This design was run with a modified .lib file in place of the original IHP SG13G2 PDK's. Gate delays, capacitances and power were changed (see the excerpt below), so these are not the results of the original IHP SG13G2. The PDK's .lef, .gds and wire RC files are unchanged.

$ cat src/rtl/seg7_scan_driver.sv
// Multiplexed 7-segment scan driver: one shared segment bus, one anode per digit,
// with a frame-synchronous display buffer, leading-zero blanking and blinking.
module seg7_scan_driver #(
  parameter int NUM_DIGITS     = 6,
  parameter int SCAN_DIV       = 50000,
  parameter int DEAD_CYCLES    = 500,
  parameter int BLINK_FRAMES   = 64,
  parameter int HEX_MODE       = 0,
  parameter int SEG_ACTIVE_LOW = 1,
  parameter int AN_ACTIVE_LOW  = 1
) (
  input  logic                    clk,
  input  logic                    rst_n,
  input  logic [4*NUM_DIGITS-1:0] digits,
  input  logic [NUM_DIGITS-1:0]   dp_in,
  input  logic [NUM_DIGITS-1:0]   blank_mask,
  input  logic [NUM_DIGITS-1:0]   blink_mask,
  input  logic                    lzb_en,
  input  logic                    load,
  output logic [6:0]              seg,
  output logic                    dp,
  output logic [NUM_DIGITS-1:0]   an,
  output logic                    frame_start
);

  localparam int   PW      = $clog2(SCAN_DIV);
  localparam int   IW      = (NUM_DIGITS > 1) ? $clog2(NUM_DIGITS) : 1;
  localparam int   FW      = $clog2(BLINK_FRAMES + 1);
  localparam logic SEG_OFF = (SEG_ACTIVE_LOW != 0);
  localparam logic AN_OFF  = (AN_ACTIVE_LOW != 0);

  logic [PW-1:0] presc;
  logic [IW-1:0] idx;
  logic [FW-1:0] frame_cnt;
  logic          blink_ph;

  logic [4*NUM_DIGITS-1:0] sh_digits, disp_digits;
  logic [NUM_DIGITS-1:0]   sh_dp, disp_dp;
  logic [NUM_DIGITS-1:0]   sh_blank, disp_blank;
  logic [NUM_DIGITS-1:0]   sh_blink, disp_blink;
  logic                    sh_lzb, disp_lzb;

  logic          slot_end;
  logic          frame_end;
  logic          in_dead;
  logic [FW-1:0] frame_cnt_inc;

  // Per-digit lookup tables padded to a power of two so idx selects them exactly.
  logic [3:0]          code_arr [2**IW];
  logic [2**IW-1:0]    dark_pad;
  logic [2**IW-1:0]    dp_pad;
  logic [NUM_DIGITS-1:0] an_sel;
  logic                zero_run;

  assign slot_end      = (presc == PW'(SCAN_DIV - 1));
  assign frame_end     = slot_end && (idx == IW'(NUM_DIGITS - 1));
  assign in_dead       = int'(presc) < DEAD_CYCLES;
  assign frame_cnt_inc = frame_cnt + 1'b1;

  function automatic logic [6:0] glyph(input logic [3:0] code);
    logic [6:0] g;
    case (code)
      4'h0: g = 7'b0111111;
      4'h1: g = 7'b0000110;
      4'h2: g = 7'b1011011;
      4'h3: g = 7'b1001111;
      4'h4: g = 7'b1100110;
      4'h5: g = 7'b1101101;
      4'h6: g = 7'b1111101;
      4'h7: g = 7'b0000111;
      4'h8: g = 7'b1111111;
      4'h9: g = 7'b1101111;
      4'hA: g = (HEX_MODE != 0) ? 7'b1110111 : 7'b0000000;
      4'hB: g = (HEX_MODE != 0) ? 7'b1111100 : 7'b0000000;
      4'hC: g = (HEX_MODE != 0) ? 7'b0111001 : 7'b0000000;
      4'hD: g = (HEX_MODE != 0) ? 7'b1011110 : 7'b0000000;
      4'hE: g = (HEX_MODE != 0) ? 7'b1111001 : 7'b0000000;
      default: g = (HEX_MODE != 0) ? 7'b1110001 : 7'b0000000;
    endcase
    return g;
  endfunction

  // Walk from the most significant digit down: a digit is a leading zero while
  // every code at or above it is zero. Digit 0 always shows.
  always_comb begin
    zero_run = 1'b1;
    dark_pad = '0;
    dp_pad   = '0;
    an_sel   = '0;
    for (int j = 0; j < 2**IW; j++) begin
      code_arr[j] = 4'd0;
    end
    for (int k = NUM_DIGITS - 1; k >= 0; k--) begin
      zero_run    = zero_run && (disp_digits[4*k +: 4] == 4'd0);
      code_arr[k] = disp_digits[4*k +: 4];
      dark_pad[k] = disp_blank[k] || (disp_blink[k] && blink_ph) ||
                    (disp_lzb && zero_run && (k != 0));
      dp_pad[k]   = disp_dp[k];
      an_sel[k]   = (idx == IW'(k)) && !in_dead;
    end
  end

  always_ff @(posedge clk or negedge rst_n) begin
    if (!rst_n) begin
      presc       <= '0;
      idx         <= '0;
      frame_cnt   <= '0;
      blink_ph    <= 1'b0;
      sh_digits   <= '0;
      sh_dp       <= '0;
      sh_blank    <= '0;
      sh_blink    <= '0;
      sh_lzb      <= 1'b0;
      disp_digits <= '0;
      disp_dp     <= '0;
      disp_blank  <= '0;
      disp_blink  <= '0;
      disp_lzb    <= 1'b0;
      seg         <= {7{SEG_OFF}};
      dp          <= SEG_OFF;
      an          <= {NUM_DIGITS{AN_OFF}};
      frame_start <= 1'b0;
    end else begin
      presc <= slot_end ? '0 : presc + 1'b1;
      if (slot_end) begin
        idx <= (idx == IW'(NUM_DIGITS - 1)) ? '0 : idx + 1'b1;
      end
      frame_start <= frame_end;
      // Display swaps only at the frame boundary so a frame never mixes two loads.
      if (frame_end) begin
        disp_digits <= sh_digits;
        disp_dp     <= sh_dp;
        disp_blank  <= sh_blank;
        disp_blink  <= sh_blink;
        disp_lzb    <= sh_lzb;
        if (frame_cnt_inc == FW'(BLINK_FRAMES)) begin
          frame_cnt <= '0;
          blink_ph  <= ~blink_ph;
        end else begin
          frame_cnt <= frame_cnt_inc;
        end
      end
      if (load) begin
        sh_digits <= digits;
        sh_dp     <= dp_in;
        sh_blank  <= blank_mask;
        sh_blink  <= blink_mask;
        sh_lzb    <= lzb_en;
      end
      seg <= {7{SEG_OFF}} ^ (dark_pad[idx] ? 7'b0000000 : glyph(code_arr[idx]));
      dp  <= SEG_OFF ^ (dp_pad[idx] && !dark_pad[idx]);
      an  <= {NUM_DIGITS{AN_OFF}} ^ an_sel;
    end
  end

endmodule

$ cat config.mk
export PLATFORM = ihp-sg13g2
export DESIGN_NAME = seg7_scan_driver
export DESIGN_NICKNAME = d
export VERILOG_FILES = /design/src/rtl/seg7_scan_driver.sv
export SDC_FILE = /design/constraint.sdc
export NUM_CORES = 1
export LEC_CHECK = 0
export BUFFER_PORTS_ARGS = -buffer_cell sg13g2_buf_2
export CORE_MARGIN = 25
export CORE_UTILIZATION = 50
export CTS_BUF_LIST = sg13g2_buf_16
export DETAILED_ROUTE_END_ITERATION = 7
export LIB_FILES = /design/modified/sg13g2_stdcell_typ_1p20V_25C.lib
export PLACE_DENSITY = 0.72
export SLEW_MARGIN = 20
export SYNTH_ARGS = -nofsm -noshare
export SYNTH_HDL_FRONTEND = slang
export SYNTH_SLANG_ARGS = --single-unit
$ cat constraint.sdc
create_clock -name clk -period 2.4 [get_ports clk]
set_input_delay 0.24 -clock clk [delete_from_list [all_inputs] [get_ports clk]]
set_output_delay 0.24 -clock clk [all_outputs]
set_load 0.01 [all_outputs]
$ cat ihp-sg13g2_excerpts/config.mk
# Some lines of ihp-sg13g2/config.mk
# The design's config.mk overrides what is set with ?=.
export DONT_USE_CELLS += \
sg13g2_lgcp_1 \
sg13g2_sighold \
sg13g2_slgcp_1 \
sg13g2_dfrbp_2
export IO_PLACER_V ?= Metal2
export IO_PLACER_H ?= Metal3
export CORE_MARGIN ?= 17.5
export PLACE_DENSITY ?= 0.65
export MIN_ROUTING_LAYER    ?= Metal2
export MAX_ROUTING_LAYER    ?= Metal5
$ cat ihp-sg13g2_excerpts/tech.lef
# Some lines of ihp-sg13g2/lef/sg13g2_tech.lef
LAYER Metal1
  TYPE ROUTING ;
  DIRECTION HORIZONTAL ;
  PITCH 0.42 ;
  WIDTH 0.16 ;
END Metal1
LAYER Metal2
  TYPE ROUTING ;
  DIRECTION VERTICAL ;
  PITCH 0.48 ;
  WIDTH 0.20 ;
END Metal2
LAYER Metal3
  TYPE ROUTING ;
  DIRECTION HORIZONTAL ;
  PITCH 0.42 ;
  WIDTH 0.20 ;
END Metal3
LAYER Metal4
  TYPE ROUTING ;
  DIRECTION VERTICAL ;
  PITCH 0.48 ;
  WIDTH 0.20 ;
END Metal4
LAYER Metal5
  TYPE ROUTING ;
  DIRECTION HORIZONTAL ;
  PITCH 0.42 ;
  WIDTH 0.20 ;
END Metal5
# Some lines of ihp-sg13g2/lef/sg13g2_stdcell.lef
SITE CoreSite
  CLASS CORE ;
  SIZE 0.48 BY 3.78 ;
END CoreSite
$ cat ihp-sg13g2_excerpts/setRC.tcl
# Some lines of ihp-sg13g2/setRC.tcl
# kohm/um and pF/um, for estimates until the routed wires are extracted.
set_layer_rc -layer Metal2 -resistance 2.53519E-03 -capacitance 1.69121E-04
set_layer_rc -layer Metal3 -resistance 1.54329E-03 -capacitance 1.82832E-04
set_layer_rc -layer Metal4 -resistance 6.31424E-04 -capacitance 1.66454E-04
set_layer_rc -layer Metal5 -resistance 6.84051E-04 -capacitance 8.57431E-05
set_wire_rc -signal -resistance 2.07259E-03 -capacitance 1.73072E-04
set_wire_rc -clock -resistance 2.48603E-03 -capacitance 1.44812E-04
$ cat ihp-sg13g2_excerpts/modified/cells.lib
/* modified .lib: these are not the original PDK's values */
/* An excerpt, not the whole library; the values are the modified ones that the flow read. Cells:
   for some kinds of gate, the type with the most instances after synthesis of run 1. Some cells of
   the worst setup path after layout of run 1 are included. Delay tables are given for some arcs of
   that path, cut to the rows and columns near its slews and loads. Of an arc's conditions, only
   those that set its delay on the path are kept. The other tables are samples, cut to their first
   index points. Everything else is left out. */
/* /design/modified/sg13g2_stdcell_typ_1p20V_25C.lib (modified) */
library (sg13g2_stdcell_typ_1p20V_25C) {
  delay_model : table_lookup;
  capacitive_load_unit (1,pf);
  leakage_power_unit : "1pW";
  time_unit : "1ns";
  voltage_unit : "1V";
  input_threshold_pct_fall : 50;
  input_threshold_pct_rise : 50;
  nom_voltage : 1.2;
  output_threshold_pct_fall : 50;
  output_threshold_pct_rise : 50;
  slew_lower_threshold_pct_fall : 20;
  slew_lower_threshold_pct_rise : 20;
  slew_upper_threshold_pct_fall : 80;
  slew_upper_threshold_pct_rise : 80;
  power_lut_template (POWER_7x7ds1) {
    variable_1 : input_transition_time;
    variable_2 : total_output_net_capacitance;
  }
  lu_table_template (TIMING_DELAY_7x7ds1) {
    variable_1 : input_net_transition;
    variable_2 : total_output_net_capacitance;
  }
  power_lut_template (passive_POWER_7x1ds1) {
    variable_1 : input_transition_time;
  }
  cell (sg13g2_a21o_1) {
    area : 12.7008;
    pin (X) {
      direction : "output";
      function : "((A1*A2)+B1)";
      timing () {
        related_pin : "B1";
        timing_sense : positive_unate;
        timing_type : combinational;
        when : "(A1 * !A2)";
        cell_rise (TIMING_DELAY_7x7ds1) {
          index_1 ("0.174, 0.3294, 0.6408");
          index_2 ("0.0234, 0.039, 0.0648");
          values ( \
            "0.231897, 0.288349, 0.381326", \
            "0.276627, 0.333, 0.425962", \
            "0.342154, 0.399018, 0.491395" \
          );
        }
      }
    }
    pin (A1) {
      direction : "input";
      capacitance : 0.0026904;
    }
    pin (A2) {
      direction : "input";
      capacitance : 0.00277927;
    }
    pin (B1) {
      direction : "input";
      capacitance : 0.00260531;
    }
  }
  cell (sg13g2_a21oi_1) {
    area : 9.072;
    cell_leakage_power : 161.413;
    pin (Y) {
      direction : "output";
      function : "!((A1*A2)+B1)";
    }
    pin (A1) {
      direction : "input";
      capacitance : 0.00298378;
    }
    pin (A2) {
      direction : "input";
      capacitance : 0.003019;
    }
    pin (B1) {
      direction : "input";
      capacitance : 0.00284951;
    }
  }
  cell (sg13g2_and3_1) {
    area : 12.7008;
    cell_leakage_power : 388.654;
    pin (X) {
      direction : "output";
      function : "(A*B*C)";
      timing () {
        related_pin : "A";
        timing_sense : positive_unate;
        timing_type : combinational;
        cell_rise (TIMING_DELAY_7x7ds1) {
          index_1 ("0.0186, 0.0966, 0.174");
          index_2 ("0.001, 0.0234, 0.039");
          values ( \
            "0.0854054, 0.157233, 0.198997", \
            "0.115615, 0.187927, 0.229966", \
            "0.137607, 0.211377, 0.253436" \
          );
        }
      }
    }
    pin (A) {
      direction : "input";
      capacitance : 0.00223143;
    }
    pin (B) {
      direction : "input";
      capacitance : 0.00221268;
    }
    pin (C) {
      direction : "input";
      capacitance : 0.00221978;
    }
  }
  cell (sg13g2_buf_1) {
    area : 7.2576;
    cell_leakage_power : 309.991;
    pin (X) {
      direction : "output";
      function : "A";
      timing () {
        related_pin : "A";
        timing_sense : positive_unate;
        timing_type : combinational;
        cell_rise (TIMING_DELAY_7x7ds1) {
          index_1 ("0.0186, 0.0966");
          index_2 ("0.0234, 0.039, 0.0648, 0.108");
          values ( \
            "0.108396, 0.149358, 0.21697, 0.329911", \
            "0.140274, 0.181302, 0.248809, 0.361923" \
          );
        }
      }
    }
    pin (A) {
      direction : "input";
      capacitance : 0.00233129;
    }
  }
  cell (sg13g2_dfrbpq_1) {
    area : 48.9888;
    cell_leakage_power : 1444.76;
    pin (Q) {
      direction : "output";
      function : "IQ";
      timing () {
        related_pin : "CLK";
        timing_sense : non_unate;
        timing_type : rising_edge;
        cell_rise (TIMING_DELAY_7x7ds1) {
          index_1 ("0.0186, 0.0966");
          index_2 ("0.001, 0.0234, 0.039");
          values ( \
            "0.196953, 0.279161, 0.333739", \
            "0.244293, 0.327225, 0.381949" \
          );
        }
      }
    }
    pin (CLK) {
      direction : "input";
      capacitance : 0.00274198;
      internal_power () {
        rise_power (passive_POWER_7x1ds1) {
          index_1 ("0.0186, 0.0966, 0.174");
          values ( \
            "0.0107154, 0.0103407, 0.0103663" \
          );
        }
      }
    }
    pin (D) {
      direction : "input";
      capacitance : 0.00140542;
    }
    pin (RESET_B) {
      direction : "input";
      capacitance : 0.00503579;
    }
    ff (IQ,IQN) {
      clear : "RESET_B'";
      clocked_on : "CLK";
      next_state : "D";
    }
  }
  cell (sg13g2_inv_1) {
    area : 5.4432;
    cell_leakage_power : 117.816;
    pin (Y) {
      direction : "output";
      function : "!(A)";
      timing () {
        related_pin : "A";
        timing_sense : negative_unate;
        timing_type : combinational;
        cell_rise (TIMING_DELAY_7x7ds1) {
          index_1 ("0.0186, 0.0966");
          index_2 ("0.001, 0.0234");
          values ( \
            "0.0263228, 0.108668", \
            "0.0509868, 0.163045" \
          );
        }
      }
    }
    pin (A) {
      direction : "input";
      capacitance : 0.00246601;
    }
  }
  cell (sg13g2_mux2_1) {
    area : 18.144;
    cell_leakage_power : 495.141;
    pin (X) {
      direction : "output";
      function : "(!S*A0)+(S*A1)";
      timing () {
        related_pin : "S";
        timing_sense : negative_unate;
        timing_type : combinational;
        when : "(A0 * !A1)";
        cell_fall (TIMING_DELAY_7x7ds1) {
          index_1 ("0.0186, 0.0966, 0.174");
          index_2 ("0.001, 0.0234");
          values ( \
            "0.220385, 0.325448", \
            "0.273467, 0.378415", \
            "0.307293, 0.412053" \
          );
        }
      }
      internal_power () {
        related_pin : "S";
        rise_power (POWER_7x7ds1) {
          index_1 ("0.0186, 0.0966");
          index_2 ("0.001, 0.0234");
          values ( \
            "0.00580913, 0.00605272", \
            "0.00575068, 0.00598191" \
          );
        }
      }
    }
    pin (A0) {
      direction : "input";
      capacitance : 0.00255811;
    }
    pin (A1) {
      direction : "input";
      capacitance : 0.00265384;
    }
    pin (S) {
      direction : "input";
      capacitance : 0.00464629;
    }
  }
  cell (sg13g2_nand2_1) {
    area : 7.2576;
    cell_leakage_power : 237.237;
    pin (Y) {
      direction : "output";
      function : "!(A*B)";
      timing () {
        related_pin : "A";
        timing_sense : negative_unate;
        timing_type : combinational;
        cell_fall (TIMING_DELAY_7x7ds1) {
          index_1 ("0.0966, 0.174, 0.3294");
          index_2 ("0.001, 0.0234");
          values ( \
            "0.066164, 0.206999", \
            "0.0822159, 0.251497", \
            "0.104168, 0.321444" \
          );
        }
      }
    }
    pin (A) {
      direction : "input";
      capacitance : 0.00363627;
    }
    pin (B) {
      direction : "input";
      capacitance : 0.00375243;
    }
  }
  cell (sg13g2_nor2_1) {
    area : 7.2576;
    cell_leakage_power : 194.87;
    pin (Y) {
      direction : "output";
      function : "!(A+B)";
      timing () {
        related_pin : "A";
        timing_sense : negative_unate;
        timing_type : combinational;
        cell_rise (TIMING_DELAY_7x7ds1) {
          index_1 ("0.0186, 0.0966, 0.174");
          index_2 ("0.001, 0.0234, 0.039");
          values ( \
            "0.0465622, 0.191938, 0.291593", \
            "0.0728278, 0.226484, 0.326474", \
            "0.0870995, 0.256628, 0.357893" \
          );
        }
      }
    }
    pin (A) {
      direction : "input";
      capacitance : 0.00316231;
    }
    pin (B) {
      direction : "input";
      capacitance : 0.00303582;
    }
  }
  cell (sg13g2_o21ai_1) {
    area : 9.072;
    cell_leakage_power : 241.882;
    pin (Y) {
      direction : "output";
      function : "!((A1+A2)*B1)";
      timing () {
        related_pin : "A1";
        timing_sense : negative_unate;
        timing_type : combinational;
        cell_rise (TIMING_DELAY_7x7ds1) {
          index_1 ("0.0186, 0.0966");
          index_2 ("0.001, 0.0234");
          values ( \
            "0.0795414, 0.266116", \
            "0.113464, 0.304678" \
          );
        }
      }
    }
    pin (A1) {
      direction : "input";
      capacitance : 0.00354013;
    }
    pin (A2) {
      direction : "input";
      capacitance : 0.00350763;
    }
    pin (B1) {
      direction : "input";
      capacitance : 0.00337011;
    }
  }
  cell (sg13g2_or2_1) {
    area : 9.072;
    cell_leakage_power : 212.556;
    pin (X) {
      direction : "output";
      function : "(A+B)";
      timing () {
        related_pin : "A";
        timing_sense : positive_unate;
        timing_type : combinational;
        cell_rise (TIMING_DELAY_7x7ds1) {
          index_1 ("0.0186, 0.0966");
          index_2 ("0.001, 0.0234");
          values ( \
            "0.081168, 0.176171", \
            "0.134684, 0.23044" \
          );
        }
      }
    }
    pin (A) {
      direction : "input";
      capacitance : 0.00207375;
    }
    pin (B) {
      direction : "input";
      capacitance : 0.00192958;
    }
  }
  cell (sg13g2_xnor2_1) {
    area : 14.5152;
    cell_leakage_power : 366.162;
    pin (Y) {
      direction : "output";
      function : "!(A^B)";
      timing () {
        related_pin : "A";
        timing_sense : non_unate;
        timing_type : combinational;
        cell_rise (TIMING_DELAY_7x7ds1) {
          index_1 ("0.0186, 0.0966");
          index_2 ("0.001, 0.0234");
          values ( \
            "0.0652753, 0.223698", \
            "0.0983254, 0.2623" \
          );
        }
      }
      internal_power () {
        related_pin : "B";
        rise_power (POWER_7x7ds1) {
          index_1 ("0.0186, 0.0966, 0.174");
          index_2 ("0.001, 0.0234");
          values ( \
            "0.00763647, 0.00760474", \
            "0.00731277, 0.00746412", \
            "0.00731813, 0.0074775" \
          );
        }
      }
    }
    pin (A) {
      direction : "input";
      capacitance : 0.00624019;
    }
    pin (B) {
      direction : "input";
      capacitance : 0.00564802;
    }
  }
}
The following results are with the modified .lib, not the original.
=== Word level (Yosys, flattened, before mapping) ===
Memory sizes are Yosys's and may differ from the RTL's.
Index checks and enable logic that the tools add are counted.

* Register bits: 128
* Memories kept: 1
* Output and inout port bits: 15
* Bits in read-only memories: 112

{| class="wikitable"
|+ Memory list
! memory !! depth !! bits a word !! read ports !! clocked after memory_dff !! wr ports !! RTL line !! RTL
|-
| (name not given) || 16 || 7 || 1 || 0 || 0 || 62 || <nowiki>case (code)</nowiki>
|}

* Muxes and demuxes: 11
* Add/sub/neg operators: 3
* Reduce and logical (&&, ||, !) cells: 43
* Eq/ne operators: 7
* Bitwise logic cells: 5
* Order comparisons: 3

{| class="wikitable"
|+ Operator list
! kind !! number
|-
| logical AND 1 bit || 23
|-
| zero test 4 bit || 5
|-
| adder 16 x 1 -> 16 bit, second input constant || 1
|-
| equality test 16 bit, second input constant || 1
|-
| < comparator 16 x 9 -> 1 bit, second input constant || 1
|-
| 2-to-1 mux 16 bit || 1
|-
| 2-to-1 mux 7 bit || 2
|-
| binary-select mux 4 bit (select 3 bit) || 1
|-
| logical OR 1 bit || 11
|-
| 2-to-1 mux 4 bit || 2
|-
| adder 7 x 1 -> 7 bit, second input constant || 1
|-
| equality test 7 bit, second input constant || 1
|-
| NOT 7 bit || 1
|-
| binary-select mux 1 bit (select 3 bit) || 2
|-
| equality test 3 x 2 -> 1 bit, second input constant || 2
|-
| equality test 3 bit, second input constant || 2
|-
| NOT 6 bit || 1
|-
| >= comparator 4 bit, second input constant || 1
|-
| < comparator 3 x 4 -> 1 bit, second input constant || 1
|-
| NOT 3 -> 4 bit || 1
|-
| adder 3 x 1 -> 3 bit, second input constant || 1
|-
| equality test 3 x 1 -> 1 bit, second input constant || 1
|-
| zero test 3 bit || 1
|-
| 2-to-1 mux 3 bit || 1
|-
| other kinds (4) || 7
|}

=== Longest topological paths before layout ===
Gate-level depths: netlist of run 1.

* Depth in word-level cells: 12
* Depth in mapped cells: 9
* Depth with buffers taken out: 6

=== Worst setup path after synthesis of run 1 ===
Ideal clock, no wire load.

* Path type: reg2reg
* Start: register presc[13]
* End: register disp_digits[17]
* Library setup time: 0.162 ns
* Period minus slack after synthesis: 1.722 ns
* Data arrival time: 1.560 ns
* Path buffers: 2
* Required time: 2.238 ns
* Cell stages (with the launch flop): 7
* Slack: 0.678 ns
* Cells stage by stage: dfrbpq_1 > or4_1 > or2_1 > nor4_1 > buf_1 > buf_1 > mux2_1

* Longest elaborated chain between the ends: 2

{| class="wikitable"
|+ Ends and longest elaborated chain
! item !! RTL line !! RTL
|-
| start, declared || 32 || <nowiki>logic [PW-1:0] presc;</nowiki>
|-
| start signal, assigned || 124 || <nowiki>presc <= slot_end ? '0 : presc + 1'b1;</nowiki>
|-
| equality test 16 bit || 55 || <nowiki>assign slot_end = (presc == PW'(SCAN_DIV - 1));</nowiki>
|-
| logical AND 1 bit || 56 || <nowiki>assign frame_end = slot_end && (idx == IW'(NUM_DIGITS - 1));</nowiki>
|-
| end signal, assigned || 131 || <nowiki>disp_digits <= sh_digits;</nowiki>
|-
| end, declared || 37 || <nowiki>logic [4*NUM_DIGITS-1:0] sh_digits, disp_digits;</nowiki>
|}

Every way passes these cells.
A chain may end at the register's enable or synchronous reset.

=== Final worst setup path of run 1 ===
* Start: register idx[1]
* End: register seg[5]

* Longest elaborated chain between the ends: 7
* Elaborated cells between the ends (all ways): 9

{| class="wikitable"
|+ Ends and longest elaborated chain
! item !! RTL line !! RTL
|-
| start, declared || 33 || <nowiki>logic [IW-1:0] idx;</nowiki>
|-
| start signal, assigned || 126 || <nowiki>idx <= (idx == IW'(NUM_DIGITS - 1)) ? '0 : idx + 1'b1;</nowiki>
|-
| NOT 3 -> 4 bit (implied by the code) || 150 || <nowiki>seg <= {7{SEG_OFF}} ^ (dark_pad[idx] ? 7'b0000000 : glyph(code_arr[idx]));</nowiki>
|-
| binary-select mux 4 bit (select 3 bit) || 150 ||
|-
| 2-to-1 mux 4 bit (implied by the code) (2 in a row) || 150 ||
|-
| memory read (16 x 7 bit) || n/a ||
|-
| 2-to-1 mux 7 bit (*) || 150 ||
|-
| NOT 7 bit (no line) (*) || n/a ||
|-
| end signal, assigned || 119 || <nowiki>seg <= {7{SEG_OFF}};</nowiki>
|-
| end signal, assigned || 150 ||
|-
| end, declared || 20 || <nowiki>output logic [6:0] seg,</nowiki>
|}

Mark *: on every way between the ends. The rest lies on a longest branch, timed or not. The select of a mux whose other input is x is not followed.

=== Cells and area after synthesis of run 1, for the excerpt's cell types ===
{| class="wikitable"
|+ Cells by type
! library cell !! number !! area of all instances (µm²)
|-
| dfrbpq_1 || 128 || 6270.6
|-
| mux2_1 || 98 || 1778.1
|-
| inv_1 || 24 || 130.6
|-
| buf_1 || 23 || 166.9
|-
| o21ai_1 || 17 || 154.2
|-
| nand2_1 || 17 || 123.4
|-
| nor2_1 || 17 || 123.4
|-
| xnor2_1 || 13 || 188.7
|-
| a21oi_1 || 12 || 108.9
|-
| and3_1 || 5 || 63.5
|-
| or2_1 || 4 || 36.3
|-
| a21o_1 || 3 || 38.1
|-
| types not in the excerpt (15) || 87 || 977.8
|-
| all cells || 448 || 10160.5
|}

=== Slew, load and delay along the final worst setup path of run 1 ===
Loads are pin plus wire capacitance. Wire resistance can move a delay away from a plain table lookup.

* Path type: reg2reg
* Launch clock arrival: 0.2630 ns

{| class="wikitable"
|+ Arcs
! library cell !! arc !! transitions !! wire delay to the input (ns) !! slew at the input (ns) !! output load (pF) !! cell delay (ns) !! output arrival (ns)
|-
| dfrbpq_1 || CLK to Q || rise to rise || 0.0000 || 0.0193 || 0.0306 || 0.3045 || 0.5675
|-
| buf_2 || A to X || rise to rise || 0.0003 || 0.1631 || 0.0406 || 0.1660 || 0.7338
|-
| buf_1 || A to X || rise to rise || 0.0006 || 0.0881 || 0.0437 || 0.1899 || 0.9243
|-
| mux2_1 || S to X || rise to fall || 0.0002 || 0.1720 || 0.0042 || 0.3213 || 1.2458
|-
| a221oi_1 || B1 to Y || fall to rise || 0.0000 || 0.0626 || 0.0094 || 0.2420 || 1.4879
|-
| a21o_1 || B1 to X || rise to rise || 0.0001 || 0.2418 || 0.0395 || 0.3091 || 1.7971
|-
| nand2_1 || A to Y || rise to fall || 0.0006 || 0.2179 || 0.0047 || 0.1187 || 1.9164
|-
| a221oi_1 || A2 to Y || fall to rise || 0.0001 || 0.0877 || 0.0072 || 0.2612 || 2.1777
|}

* Data arrival time: 2.1778 ns
* Required time: 2.4442 ns
* Slack: 0.2665 ns

The following results are with the modified .lib, not the original.
==> impl_metrics.prom, run 1 <==
# TYPE chip_impl_metric gauge
chip_impl_metric{name="storage_element_area",unit="sq mm"} 0.00627
chip_impl_metric{name="synthCells",unit=""} 448
chip_impl_metric{name="cts_max_level",unit=""} 5
chip_impl_metric{name="ys_seq_elements",unit=""} 128
chip_impl_metric{name="maxClockFrequency",unit="GHz"} 0.469
chip_impl_info{name="whs_endpoint",value="sh_digits[15]$_DFFE_PN0P_"} 1
chip_impl_metric{name="setup_violations",unit=""} 0
chip_impl_metric{name="wl",unit="mm"} 16.4
chip_impl_metric{name="detailroute.wirelength.metal3",unit="mm"} 7.41
chip_impl_metric{name="cp.required",unit="ns"} 2.44
chip_impl_metric{name="clock_skew",unit="ns"} 0.00541
chip_impl_metric{name="finish.utilization",unit="%"} 65.8
chip_impl_metric{name="antenna_found_initial",unit=""} 0
chip_impl_metric{name="fin_setup_tns",unit="ns"} 0
chip_impl_metric{name="worst_hold_path.num_cells",unit=""} 2
chip_impl_metric{name="ys_types",unit=""} 27
chip_impl_metric{name="period_needed",unit="ns"} 2.13
chip_impl_metric{name="avg_cell_area_syn",unit="sq um"} 22.7
chip_impl_metric{name="rr_worst_depth",unit=""} 7
chip_impl_metric{name="cts_hold_buffers",unit=""} 0
chip_impl_metric{name="taps",unit=""} 0
chip_impl_metric{name="cts_setup_buffers",unit=""} 0
chip_impl_metric{name="std_cell_rows",unit=""} 37
chip_impl_metric{name="remaining_drc_errors",unit=""} 0
chip_impl_info{name="status",value="finished with violations"} 1
chip_impl_metric{name="clock_latency",unit="ns"} 0.27
chip_impl_metric{name="dr_total_vias",unit=""} 3679
chip_impl_info{name="worst_hold_path_type",value="input port to flop"} 1
chip_impl_metric{name="viasPerCell",unit=""} 6.35
chip_impl_metric{name="worst-r2r-setup-slack",unit="ns"} 0.27
chip_impl_metric{name="worst_slew_pin_slew",unit="ns"} 0.405
chip_impl_info{name="tritoncts_clock_tree",value="done"} 1
chip_impl_metric{name="coreArea",unit="sq mm"} 0.0199
chip_impl_metric{name="max_capacitance_violation_count",unit=""} 0
chip_impl_metric{name="port_buffers",unit=""} 60
chip_impl_metric{name="layout_worst_path_cycle_share",unit="%"} 88.9
chip_impl_metric{name="metal4_length",unit="um"} 488
chip_impl_metric{name="yosys_warnings",unit=""} 1
chip_impl_info{name="timing.hold.worst.start",value="digits[15]"} 1
chip_impl_metric{name="first_global_vias",unit=""} 3889
chip_impl_metric{name="totalPowerFinal",unit="W"} 0.00626
chip_impl_info{name="worstSetupEndpointType",value="flop"} 1
chip_impl_metric{name="chipWidth",unit="um"} 193
chip_impl_metric{name="final_layout_size_suffix_gt1_share",unit="%"} 19.2
chip_impl_info{name="violated_checks",value="fanout limit"} 1
chip_impl_metric{name="peakVddDrop",unit="mV"} 4.27
chip_impl_metric{name="cts.sink_count",unit=""} 128
chip_impl_metric{name="hpwlAfterDp",unit="mm"} 12.0
chip_impl_metric{name="antenna_cells_inserted",unit=""} 0
chip_impl_metric{name="antenna_left",unit=""} 0
chip_impl_metric{name="cell_count_final_fillers_out",unit=""} 579
chip_impl_metric{name="cts_buffers",unit=""} 49
chip_impl_metric{name="timing.final.max_slew_violations",unit=""} 0
chip_impl_metric{name="yosysSeqAreaShare",unit="%"} 61.7
chip_impl_metric{name="crit_fanout",unit=""} 8
chip_impl_metric{name="cts_max_path_buffers",unit=""} 3
chip_impl_metric{name="dp_cells",unit=""} 530
chip_impl_metric{name="layout-area-overhead-vs-synth",unit="%"} 28.6
chip_impl_metric{name="drt_first_pass_iters",unit=""} 4
chip_impl_metric{name="gr-total-overflow",unit=""} 0
chip_impl_metric{name="power_leakage",unit="nW"} 1210
chip_impl_metric{name="starting_density_of_the_core",unit="%"} 51.1
chip_impl_metric{name="hold_viol_final",unit=""} 0
chip_impl_metric{name="syn_std_cell_area",unit="sq mm"} 0.0102
chip_impl_metric{name="syn_nets",unit=""} 494
chip_impl_metric{name="slew_headroom",unit="%"} 83.9
chip_impl_metric{name="ports",unit=""} 61
chip_impl_metric{name="cts.repair.resized",unit=""} 0
chip_impl_metric{name="grt_util_all_layers",unit="%"} 6.13
chip_impl_metric{name="avgRoutedWirePerCell",unit="um"} 28.3
chip_impl_metric{name="fp.dieH",unit="um"} 193
chip_impl_metric{name="place.gp.congestion",unit=""} 0.508
chip_impl_metric{name="grt_max_degree",unit=""} 17
chip_impl_metric{name="number_of_max_fanout_violations_in_the_final_report",unit=""} 1
chip_impl_info{name="crit-reg2reg-capture",value="seg[5]$_DFF_PN1_"} 1
chip_impl_metric{name="power-per-cell-area",unit="mW/mm^2"} 479
chip_impl_info{name="setup.worst_path.class",value="flop to flop"} 1
chip_impl_metric{name="critical_path_arrival",unit="ns"} 2.18
chip_impl_metric{name="detail_route.iter0.violations",unit=""} 193
chip_impl_metric{name="grt_pass1_wl",unit="mm"} 25.7
chip_impl_metric{name="multi_input_comb_area",unit="sq mm"} 0.00355
chip_impl_metric{name="wirelength_metal2",unit="mm"} 8.46
chip_impl_metric{name="dieArea",unit="sq mm"} 0.0371
chip_impl_metric{name="clkSlewWorstSetupHoldPaths",unit="ns"} 0.02
chip_impl_metric{name="fillers",unit=""} 843
chip_impl_info{name="grt_setup_unrepaired",value="false"} 1
chip_impl_info{name="clock-root-buffer",value="sg13g2_buf_16"} 1
chip_impl_metric{name="nets",unit=""} 627
chip_impl_info{name="regToRegStartpoint",value="idx[1]$_DFFE_PN0P_"} 1
chip_impl_info{name="critPathLaunchType",value="flop"} 1
## metrics by stage
stage / setup slack, ns / area [sq um] / hold slack [ns]
global route: 0.133 / 13100 / 0.201
global placement: 0.454 / 10800 / 0.332
floorplan: 0.678 / 10200 / 0.318
CTS: 0.318 / 13100 / 0.203
finish: 0.266 / 13100 / 0.227
detailed placement: 0.314 / 10800 / 0.338
## sequential cells by signal, indices dropped and copies added (netlist names), 7 cells and up
signal,cells
disp_digits,24
frame_cnt,7
presc,16
seg,7
sh_digits,24
## synthesized netlist by cell type
cell type,number,share of area [%]
sg13g2_a21o_1,3,0.38
sg13g2_a21oi_1,12,1.1
sg13g2_a221oi_1,5,0.71
sg13g2_a22oi_1,4,0.43
sg13g2_and2_1,3,0.27
sg13g2_and3_1,5,0.63
sg13g2_and4_1,1,0.14
sg13g2_buf_1,23,1.6
sg13g2_buf_4,3,0.43
sg13g2_dfrbpq_1,128,62
sg13g2_inv_1,24,1.3
sg13g2_mux2_1,98,18
sg13g2_mux4_1,1,0.38
sg13g2_nand2_1,17,1.2
sg13g2_nand2b_1,7,0.63
sg13g2_nand3_1,12,1.1
sg13g2_nand3b_1,1,0.13
sg13g2_nand4_1,13,1.4
sg13g2_nor2_1,17,1.2
sg13g2_nor2b_1,7,0.63
sg13g2_nor3_1,8,0.71
sg13g2_nor4_1,12,1.3
sg13g2_o21ai_1,17,1.5
sg13g2_or2_1,4,0.36
sg13g2_or4_1,1,0.14
sg13g2_xnor2_1,13,1.9
sg13g2_xor2_1,9,1.3
## worst max-delay path: stages, from the launching register on
cell and delay, ns:
sg13g2_dfrbpq_1 0.30, sg13g2_buf_2 0.17, sg13g2_buf_1 0.19, sg13g2_mux2_1 0.32
sg13g2_a221oi_1 0.24, sg13g2_a21o_1 0.31, sg13g2_nand2_1 0.12, sg13g2_a221oi_1 0.26
## logic make-up after synthesis
kind of cell | count (synthesis) | share of synthesized area (%)
AND/OR/NAND/NOR | 108 | 9.80
buffers and inverters | 50 | 3.36
AO/OA/AOI/OAI | 41 | 4.11
XOR/XNOR | 22 | 3.14
flip-flops | 128 | 61.7
multiplexers | 99 | 17.9
## layout by cell type, fill, tap and decap left out, drive strengths merged
cell,n
a21o,3
and2,3
mux2,98
inv,24
nand2,17
xnor2,13
or4,1
nand4,13
or2,4
a21oi,12
nor3,8
nand2b,7
and3,5
buf,157
xor2,9
nand3b,1
mux4,1
nor2,17
o21ai,17
and4,1
nor4,12
nor2b,7
dfrbpq,128
a22oi,4
nand3,12
a221oi,5
## layout make-up
type                    instances  area share, %
repair buffers                108           6.86
multi-input cells             270           27.2
clock buffers                  49           17.0
flip-flops and latches        128           48.0
inverters                      24           1.00
## metal layers
metal	share of wire (%)	track usage, %
Metal3	45	9.88
Metal4	3.0	0.0486
Metal2	52	15.2
Metal5	0	0
## worst max-delay path by stage
stage	startpoint	end	slack (ns)
final	idx[1]$_DFFE_PN0P_	seg[5]$_DFF_PN1_	0.27
after floorplan	presc[13]$_DFF_PN0_	disp_digits[17]$_DFFE_PN0P_	0.68
after detailed placement	idx[1]$_DFFE_PN0P_	seg[5]$_DFF_PN1_	0.31
after global routing	idx[1]$_DFFE_PN0P_	seg[5]$_DFF_PN1_	0.13
after CTS	idx[1]$_DFFE_PN0P_	seg[5]$_DFF_PN1_	0.32
after global placement	idx[1]$_DFFE_PN0P_	seg[5]$_DFF_PN1_	0.45
## where the power goes
part           internal, W  total [W]  switching [W]
Combinational    0.0000464  0.0000934      0.0000469
Clock              0.00236    0.00329       0.000933
Sequential         0.00285    0.00287      0.0000242
Total              0.00525    0.00626        0.00100
Power figures use the tool's default switching activity.
==> run 2, diff against run 1 <==
--- a/config.mk
+++ b/config.mk
@@ -8,11 +8,11 @@
 export BUFFER_PORTS_ARGS = -buffer_cell sg13g2_buf_2
 export CORE_MARGIN = 25
 export CORE_UTILIZATION = 50
-export CTS_BUF_LIST = sg13g2_buf_16
+export CTS_BUF_LIST = sg13g2_buf_4 sg13g2_buf_8 sg13g2_buf_16
 export DETAILED_ROUTE_END_ITERATION = 7
 export LIB_FILES = /design/modified/sg13g2_stdcell_typ_1p20V_25C.lib
 export PLACE_DENSITY = 0.72
-export SLEW_MARGIN = 20
+export SLEW_MARGIN = 15
 export SYNTH_ARGS = -nofsm -noshare
 export SYNTH_HDL_FRONTEND = slang
 export SYNTH_SLANG_ARGS = --single-unit
The following results are with the modified .lib, not the original.
==> run 2 against run 1 <==
  * The run still ends with fanout limit unresolved
  * Final area fell by 5.5%
  * Via count fell by 0.65%
  * Cell count did not move
  * Critical endpoint unchanged
  * Highest routed layer unchanged
==> impl_metrics.prom, run 2 (synthesis gave the netlist of run 1 again) <==
# TYPE chip_impl_metric gauge
chip_impl_metric{name="nets",unit=""} 627
chip_impl_metric{name="power-per-cell-area",unit="mW/mm^2"} 430
chip_impl_metric{name="cts_setup_buffers",unit=""} 0
chip_impl_metric{name="maxClockFrequency",unit="GHz"} 0.469
chip_impl_info{name="grt_setup_unrepaired",value="false"} 1
chip_impl_metric{name="hold_viol_final",unit=""} 0
chip_impl_metric{name="starting_density_of_the_core",unit="%"} 51.1
chip_impl_metric{name="detail_route.iter0.violations",unit=""} 170
chip_impl_metric{name="period_needed",unit="ns"} 2.13
chip_impl_metric{name="place.gp.congestion",unit=""} 0.508
chip_impl_metric{name="power_leakage",unit="nW"} 1230
chip_impl_metric{name="wirelength_metal2",unit="mm"} 8.27
chip_impl_metric{name="hpwlAfterDp",unit="mm"} 12.0
chip_impl_metric{name="coreArea",unit="sq mm"} 0.0199
chip_impl_metric{name="chipWidth",unit="um"} 193
chip_impl_metric{name="cp.required",unit="ns"} 2.52
chip_impl_metric{name="taps",unit=""} 0
chip_impl_metric{name="port_buffers",unit=""} 60
chip_impl_info{name="final_common_cell",value="sg13g2_dfrbpq_1"} 1
chip_impl_info{name="final_cell_mix",value="128 x sg13g2_dfrbpq_1, 98 x sg13g2_mux2_1, 62 x sg13g2_buf_2"} 1
chip_impl_metric{name="timing.final.max_slew_violations",unit=""} 0
chip_impl_metric{name="metal4_length",unit="um"} 379
chip_impl_metric{name="slew_headroom",unit="%"} 84.5
chip_impl_metric{name="cts.sink_count",unit=""} 128
chip_impl_metric{name="max_capacitance_violation_count",unit=""} 0
chip_impl_info{name="tritoncts_clock_tree",value="done"} 1
chip_impl_info{name="critPathLaunchType",value="flop"} 1
chip_impl_metric{name="final_layout_size_suffix_gt1_share",unit="%"} 19.2
chip_impl_metric{name="fin_setup_tns",unit="ns"} 0
chip_impl_metric{name="wl",unit="mm"} 16.0
chip_impl_metric{name="crit_fanout",unit=""} 8
chip_impl_metric{name="std_cell_rows",unit=""} 37
chip_impl_metric{name="layout_worst_path_cycle_share",unit="%"} 88.9
chip_impl_metric{name="worst_slew_pin_slew",unit="ns"} 0.390
chip_impl_metric{name="cts_max_path_buffers",unit=""} 3
chip_impl_metric{name="first_global_vias",unit=""} 3875
chip_impl_metric{name="grt_util_all_layers",unit="%"} 6.00
chip_impl_metric{name="power.sequential.fraction",unit="%"} 54.0
chip_impl_metric{name="cts_hold_buffers",unit=""} 0
chip_impl_metric{name="cts_max_level",unit=""} 5
chip_impl_metric{name="remaining_drc_errors",unit=""} 0
chip_impl_metric{name="place_ws",unit="ns"} 0.314
chip_impl_info{name="worstSetupEndpointType",value="flop"} 1
chip_impl_metric{name="drt_first_pass_iters",unit=""} 4
chip_impl_metric{name="fp.dieH",unit="um"} 193
chip_impl_metric{name="clock_latency",unit="ns"} 0.34
chip_impl_metric{name="worst_setup_slack_final",unit="ns"} 0.267
chip_impl_metric{name="dieArea",unit="sq mm"} 0.0371
chip_impl_metric{name="cts.repair.resized",unit=""} 0
chip_impl_metric{name="avgRoutedWirePerCell",unit="um"} 27.6
chip_impl_metric{name="antenna_cells_inserted",unit=""} 0
chip_impl_metric{name="setup_violations",unit=""} 0
chip_impl_metric{name="antenna_left",unit=""} 0
chip_impl_info{name="violated_checks",value="fanout limit"} 1
chip_impl_metric{name="rr_worst_depth",unit=""} 7
chip_impl_metric{name="grt_max_degree",unit=""} 17
chip_impl_metric{name="switchingPower",unit="W"} 0.000844
chip_impl_metric{name="cellInternalPower",unit="W"} 0.00447
chip_impl_metric{name="number_of_max_fanout_violations_in_the_final_report",unit=""} 1
chip_impl_metric{name="grt_pass1_wl",unit="mm"} 25.2
chip_impl_metric{name="antenna_found_initial",unit=""} 0
chip_impl_metric{name="clkSlewWorstSetupHoldPaths",unit="ns"} 0.02
chip_impl_metric{name="viasPerCell",unit=""} 6.31
chip_impl_metric{name="dr_total_vias",unit=""} 3655
chip_impl_metric{name="detailroute.wirelength.metal3",unit="mm"} 7.32
chip_impl_info{name="setup.worst_path.class",value="flop to flop"} 1
chip_impl_metric{name="worst_hold_path.num_cells",unit=""} 2
chip_impl_metric{name="cts_buffers",unit=""} 49
chip_impl_metric{name="p_sw_share",unit="%"} 15.9
chip_impl_metric{name="finish.utilization",unit="%"} 62.2
chip_impl_metric{name="clock_skew",unit="ns"} 0.00449
chip_impl_metric{name="peakVddDrop",unit="mV"} 5.94
chip_impl_metric{name="layout-area-overhead-vs-synth",unit="%"} 21.6
chip_impl_info{name="worst_hold_path_type",value="input port to flop"} 1
chip_impl_metric{name="critical_path_arrival",unit="ns"} 2.26
chip_impl_info{name="status",value="finished with violations"} 1
chip_impl_info{name="clock-root-buffer",value="sg13g2_buf_8"} 1
chip_impl_info{name="biggestRegsByFlops",value="disp_digits (24), sh_digits (24), presc (16)"} 1
chip_impl_metric{name="share_comb_of_total_power",unit="%"} 1.8
chip_impl_metric{name="clock_power_share",unit="%"} 44.2
chip_impl_metric{name="ports",unit=""} 61
chip_impl_metric{name="gr-total-overflow",unit=""} 0
==> run 2: cell count changes in the layout (fill, tap and decap cells not counted) <==
cell	delta
sg13g2_buf_16	-33
sg13g2_buf_8	+33
==> run 2: stage by stage <==
| stage | hold slack [ns] | area [sq um] | total power (W) | instances |
|---|---|---|---|---|
| after floorplan | 0.318 | 10200 | 0.00292 | 448 |
| after CTS | 0.129 | 12400 | 0.00534 | 579 |
| after global routing | 0.115 | 12400 | 0.00545 | 579 |
| final | 0.147 | 12400 | 0.00531 | 579 |
| after detailed placement | 0.338 | 10800 | 0.00298 | 530 |
| after global placement | 0.332 | 10800 | 0.00298 | 530 |
==> run 2: layer usage <==
metal / global-route usage [%] / share of wire (%) / vias to the layer above
Metal1: - / - / 1952
Metal2: 14.5 / 52 / 1633
Metal3: 9.94 / 46 / 70
Metal4: 0.0851 / 2.4 / 0
Metal5: 0 / 0 / -
==> run 2: path summary, 6_finish.rpt <==
kind | start | endpoint | slack (ns)
worst max-delay path | idx[1]$_DFFE_PN0P_ | seg[5]$_DFF_PN1_ | 0.27
worst min-delay path | blank_mask[2] | sh_blank[2]$_DFFE_PN0P_ | 0.15
worst max register to register | idx[1]$_DFFE_PN0P_ | seg[5]$_DFF_PN1_ | 0.27
worst min register to register | frame_cnt[6]$_DFFE_PN0P_ | frame_cnt[6]$_DFFE_PN0P_ | 0.34
max in group asynchronous | rst_n | presc[9]$_DFF_PN0_ | 1.52
min in group asynchronous | rst_n | disp_blink[1]$_DFFE_PN0P_ | 0.17
==> run 2: cell type report <==
class / instances / area [sq um]
fill: 921 / 7520
sequential: 128 / 6270
multi-input combinational: 270 / 3550
clock buffer: 49 / 1500
timing repair buffer: 108 / 896
inverter: 24 / 131
==> run 2: critical path: stages, from the launching register on <==
cell and delay, ns:
sg13g2_dfrbpq_1 0.30, sg13g2_buf_2 0.16, sg13g2_buf_1 0.19, sg13g2_mux2_1 0.32, sg13g2_a221oi_1 0.25, sg13g2_a21o_1 0.32
sg13g2_nand2_1 0.13, sg13g2_a221oi_1 0.25
==> run 2: power groups by stage <==
stage	clock network, W	logic [W]	registers (W)
global route	0.00247	0.000105	0.00288
CTS	0.00237	0.0000950	0.00287
floorplan	0	0.0000378	0.00288
finish	0.00235	0.0000936	0.00287
global placement	0	0.0000921	0.00289
detailed placement	0	0.0000942	0.00289
==> run 3, diff against run 2 <==
--- a/config.mk
+++ b/config.mk
@@ -6,7 +6,6 @@
 export NUM_CORES = 1
 export LEC_CHECK = 0
 export BUFFER_PORTS_ARGS = -buffer_cell sg13g2_buf_2
-export CORE_MARGIN = 25
 export CORE_UTILIZATION = 50
 export CTS_BUF_LIST = sg13g2_buf_4 sg13g2_buf_8 sg13g2_buf_16
 export DETAILED_ROUTE_END_ITERATION = 7
The following results are with the modified .lib, not the original.
==> run 3 against run 2 <==
  * The run still ends with fanout limit unresolved
  * Combinational power is 2% higher
  * Hold slack worse by 0.0032 ns
  * Largest cell class unchanged
  * Routed wire length is 0.33% higher
  * Fmax is 0.41% higher
  * Setup slack better by 0.0086 ns
  * Highest routed layer is now Metal5
  * Clock power hardly changed
  * Flip-flop and latch count stayed put
  * Die area is 15% lower
  * Sequential power hardly changed
  * Register-to-register slack hardly changed
  * Via count is 0.11% lower
  * Clock skew is 0.0033 ns higher
==> impl_metrics.prom, run 3 (synthesis gave the netlist of run 1 again) <==
# TYPE chip_impl_metric gauge
chip_impl_metric{name="cts.repair.resized",unit=""} 0
chip_impl_metric{name="fp.dieH",unit="um"} 178
chip_impl_metric{name="peakVddDrop",unit="mV"} 3.36
chip_impl_metric{name="clkSlewWorstSetupHoldPaths",unit="ns"} 0.02
chip_impl_metric{name="p_sw_share",unit="%"} 16.0
chip_impl_metric{name="cts_max_level",unit=""} 5
chip_impl_metric{name="layout-area-overhead-vs-synth",unit="%"} 21.4
chip_impl_metric{name="power.sequential.fraction",unit="%"} 53.9
chip_impl_metric{name="worst_slew_pin_slew",unit="ns"} 0.379
chip_impl_metric{name="dr_total_vias",unit=""} 3651
chip_impl_info{name="critical_path.startpoint",value="idx[1]$_DFFE_PN0P_"} 1
chip_impl_metric{name="maxClockFrequency",unit="GHz"} 0.471
chip_impl_metric{name="viasPerCell",unit=""} 6.33
chip_impl_info{name="worst_hold_path_type",value="input port to async pin"} 1
chip_impl_metric{name="switchingPower",unit="W"} 0.000853
chip_impl_metric{name="slew_headroom",unit="%"} 84.9
chip_impl_metric{name="final_layout_size_suffix_gt1_share",unit="%"} 18.9
chip_impl_metric{name="drt_first_pass_iters",unit=""} 4
chip_impl_info{name="status",value="finished with violations"} 1
chip_impl_metric{name="gr-total-overflow",unit=""} 0
chip_impl_metric{name="cell_count_final_fillers_out",unit=""} 577
chip_impl_info{name="critPathLaunchType",value="flop"} 1
chip_impl_metric{name="power_leakage",unit="nW"} 1230
chip_impl_metric{name="layout_worst_path_cycle_share",unit="%"} 88.5
chip_impl_metric{name="clock_power_share",unit="%"} 44.3
chip_impl_metric{name="cts_buffers",unit=""} 49
chip_impl_metric{name="nets",unit=""} 625
chip_impl_metric{name="cellInternalPower",unit="W"} 0.00447
chip_impl_metric{name="power-per-cell-area",unit="mW/mm^2"} 431
chip_impl_metric{name="port_buffers",unit=""} 60
chip_impl_info{name="grt_setup_unrepaired",value="false"} 1
chip_impl_metric{name="number_of_max_fanout_violations_in_the_final_report",unit=""} 1
chip_impl_metric{name="first_global_vias",unit=""} 3973
chip_impl_metric{name="grt_max_degree",unit=""} 17
chip_impl_metric{name="wl",unit="mm"} 16.0
chip_impl_info{name="path_cells",value="buf_1 > mux2_1 > o21ai_1 > nand4_1 > a221oi_1 > and3_1"} 1
chip_impl_metric{name="hold_viol_final",unit=""} 0
chip_impl_metric{name="grt_util_all_layers",unit="%"} 7.19
chip_impl_metric{name="starting_density_of_the_core",unit="%"} 51.1
chip_impl_metric{name="grt_pass1_wl",unit="mm"} 25.8
chip_impl_info{name="final_common_cell",value="sg13g2_dfrbpq_1"} 1
chip_impl_metric{name="fin_setup_tns",unit="ns"} 0
chip_impl_info{name="violated_checks",value="fanout limit"} 1
chip_impl_info{name="cp_slowest_cell",value="sg13g2_nand4_1"} 1
chip_impl_info{name="tritoncts_clock_tree",value="done"} 1
chip_impl_metric{name="ports",unit=""} 61
chip_impl_metric{name="crit_fanout",unit=""} 8
chip_impl_metric{name="remaining_drc_errors",unit=""} 0
chip_impl_metric{name="dieArea",unit="sq mm"} 0.0315
chip_impl_metric{name="cts_hold_buffers",unit=""} 0
chip_impl_metric{name="cp.required",unit="ns"} 2.59
chip_impl_metric{name="cts_setup_buffers",unit=""} 0
chip_impl_metric{name="crit_path_max_incr_delay",unit="ns"} 0.41
chip_impl_metric{name="antenna_cells_inserted",unit=""} 0
chip_impl_metric{name="avgRoutedWirePerCell",unit="um"} 27.8
chip_impl_metric{name="antenna_found_initial",unit=""} 0
chip_impl_metric{name="timing.final.max_slew_violations",unit=""} 0
chip_impl_metric{name="cts.sink_count",unit=""} 128
chip_impl_metric{name="antenna_left",unit=""} 0
chip_impl_metric{name="max_capacitance_violation_count",unit=""} 0
chip_impl_metric{name="clock_skew",unit="ns"} 0.00784
chip_impl_metric{name="critical_path_arrival",unit="ns"} 2.31
chip_impl_metric{name="place.gp.congestion",unit=""} 0.514
chip_impl_metric{name="share_comb_of_total_power",unit="%"} 1.8
chip_impl_info{name="regToRegStartpoint",value="idx[1]$_DFFE_PN0P_"} 1
chip_impl_metric{name="coreArea",unit="sq mm"} 0.0199
chip_impl_metric{name="clock_latency",unit="ns"} 0.34
chip_impl_metric{name="taps",unit=""} 0
chip_impl_metric{name="chipWidth",unit="um"} 178
chip_impl_metric{name="detail_route.iter0.violations",unit=""} 143
chip_impl_info{name="biggestRegsByFlops",value="disp_digits (24), sh_digits (24), presc (16)"} 1
chip_impl_metric{name="setup_violations",unit=""} 0
chip_impl_info{name="clock-root-buffer",value="sg13g2_buf_8"} 1
chip_impl_info{name="setup.worst_path.class",value="flop to flop"} 1
chip_impl_metric{name="cts_max_path_buffers",unit=""} 3
chip_impl_metric{name="dp_cells",unit=""} 528
chip_impl_metric{name="std_cell_rows",unit=""} 37
chip_impl_info{name="final_cell_mix",value="128 x sg13g2_dfrbpq_1, 98 x sg13g2_mux2_1, 60 x sg13g2_buf_2"} 1
chip_impl_metric{name="hpwlAfterDp",unit="mm"} 11.5
chip_impl_metric{name="period_needed",unit="ns"} 2.12
chip_impl_info{name="worstSetupEndpointType",value="flop"} 1
[run 3: changes by cell type in the layout (fill, tap and decap cells not counted), sizes merged]
cell  change
buf       -2
[run 3: metal layers]
| layer | routed length, um | GRT usage, % | up-vias |
|---|---|---|---|
| Metal1 | - | - | 1944 |
| Metal4 | 354 | 0 | 2 |
| Metal2 | 8560 | 17.7 | 1638 |
| Metal5 | 20 | 0 | - |
| Metal3 | 7090 | 11.6 | 67 |
[run 3: area by class of cell]
type / instances / area (sq um)
Fill cell: 914 / 7540
Sequential cell: 128 / 6270
Multi-Input combinational cell: 270 / 3550
Clock buffer: 49 / 1500
Timing Repair Buffer: 106 / 878
Inverter: 24 / 131
[run 3: final timing paths]
path                                               end  slack, ns  cells after the start
min                            sh_blink[3]$_DFFE_PN0P_       0.14                      1
min reg2reg                   frame_cnt[6]$_DFFE_PN0P_       0.36                      2
max                                   seg[3]$_DFF_PN1_       0.28                      6
max in group asynchronous  disp_digits[14]$_DFFE_PN0P_       1.59                      4
min in group clk               sh_blank[0]$_DFFE_PN0P_       0.15                      2
max reg2reg                           seg[3]$_DFF_PN1_       0.28                      6
[run 3: worst max-delay path: cells and delay by family, from the launching register on]
kind                   cells  cell delay (ns)
buffers and inverters      1             0.20
DFF                        1             0.30
AOI/OAI and AO/OA          2             0.58
muxes                      1             0.32
and+or+nand+nor            2             0.57
[run 3: stage by stage]
stage	cell area [sq um]	utilization (%)	hold WS [ns]	setup WS (ns)	power, W
CTS	12300	62.1	0.129	0.319	0.00535
finish	12300	62.1	0.143	0.276	0.00532
global placement	10800	54.5	0.330	0.427	0.00298
floorplan	10200	-	0.318	0.678	0.00292
detailed placement	10800	54.5	0.341	0.333	0.00298
global route	12300	62.1	0.114	0.0995	0.00547
[run 3: power by group through the flow]
stage	registers, W	clock network [W]	logic, W
2_1_floorplan	0.00288	0	0.0000378
3_3_place_gp	0.00289	0	0.0000918
3_5_place_dp	0.00289	0	0.0000951
4_1_cts	0.00287	0.00238	0.0000968
5_1_grt	0.00288	0.00249	0.000106
6_report	0.00287	0.00236	0.0000954
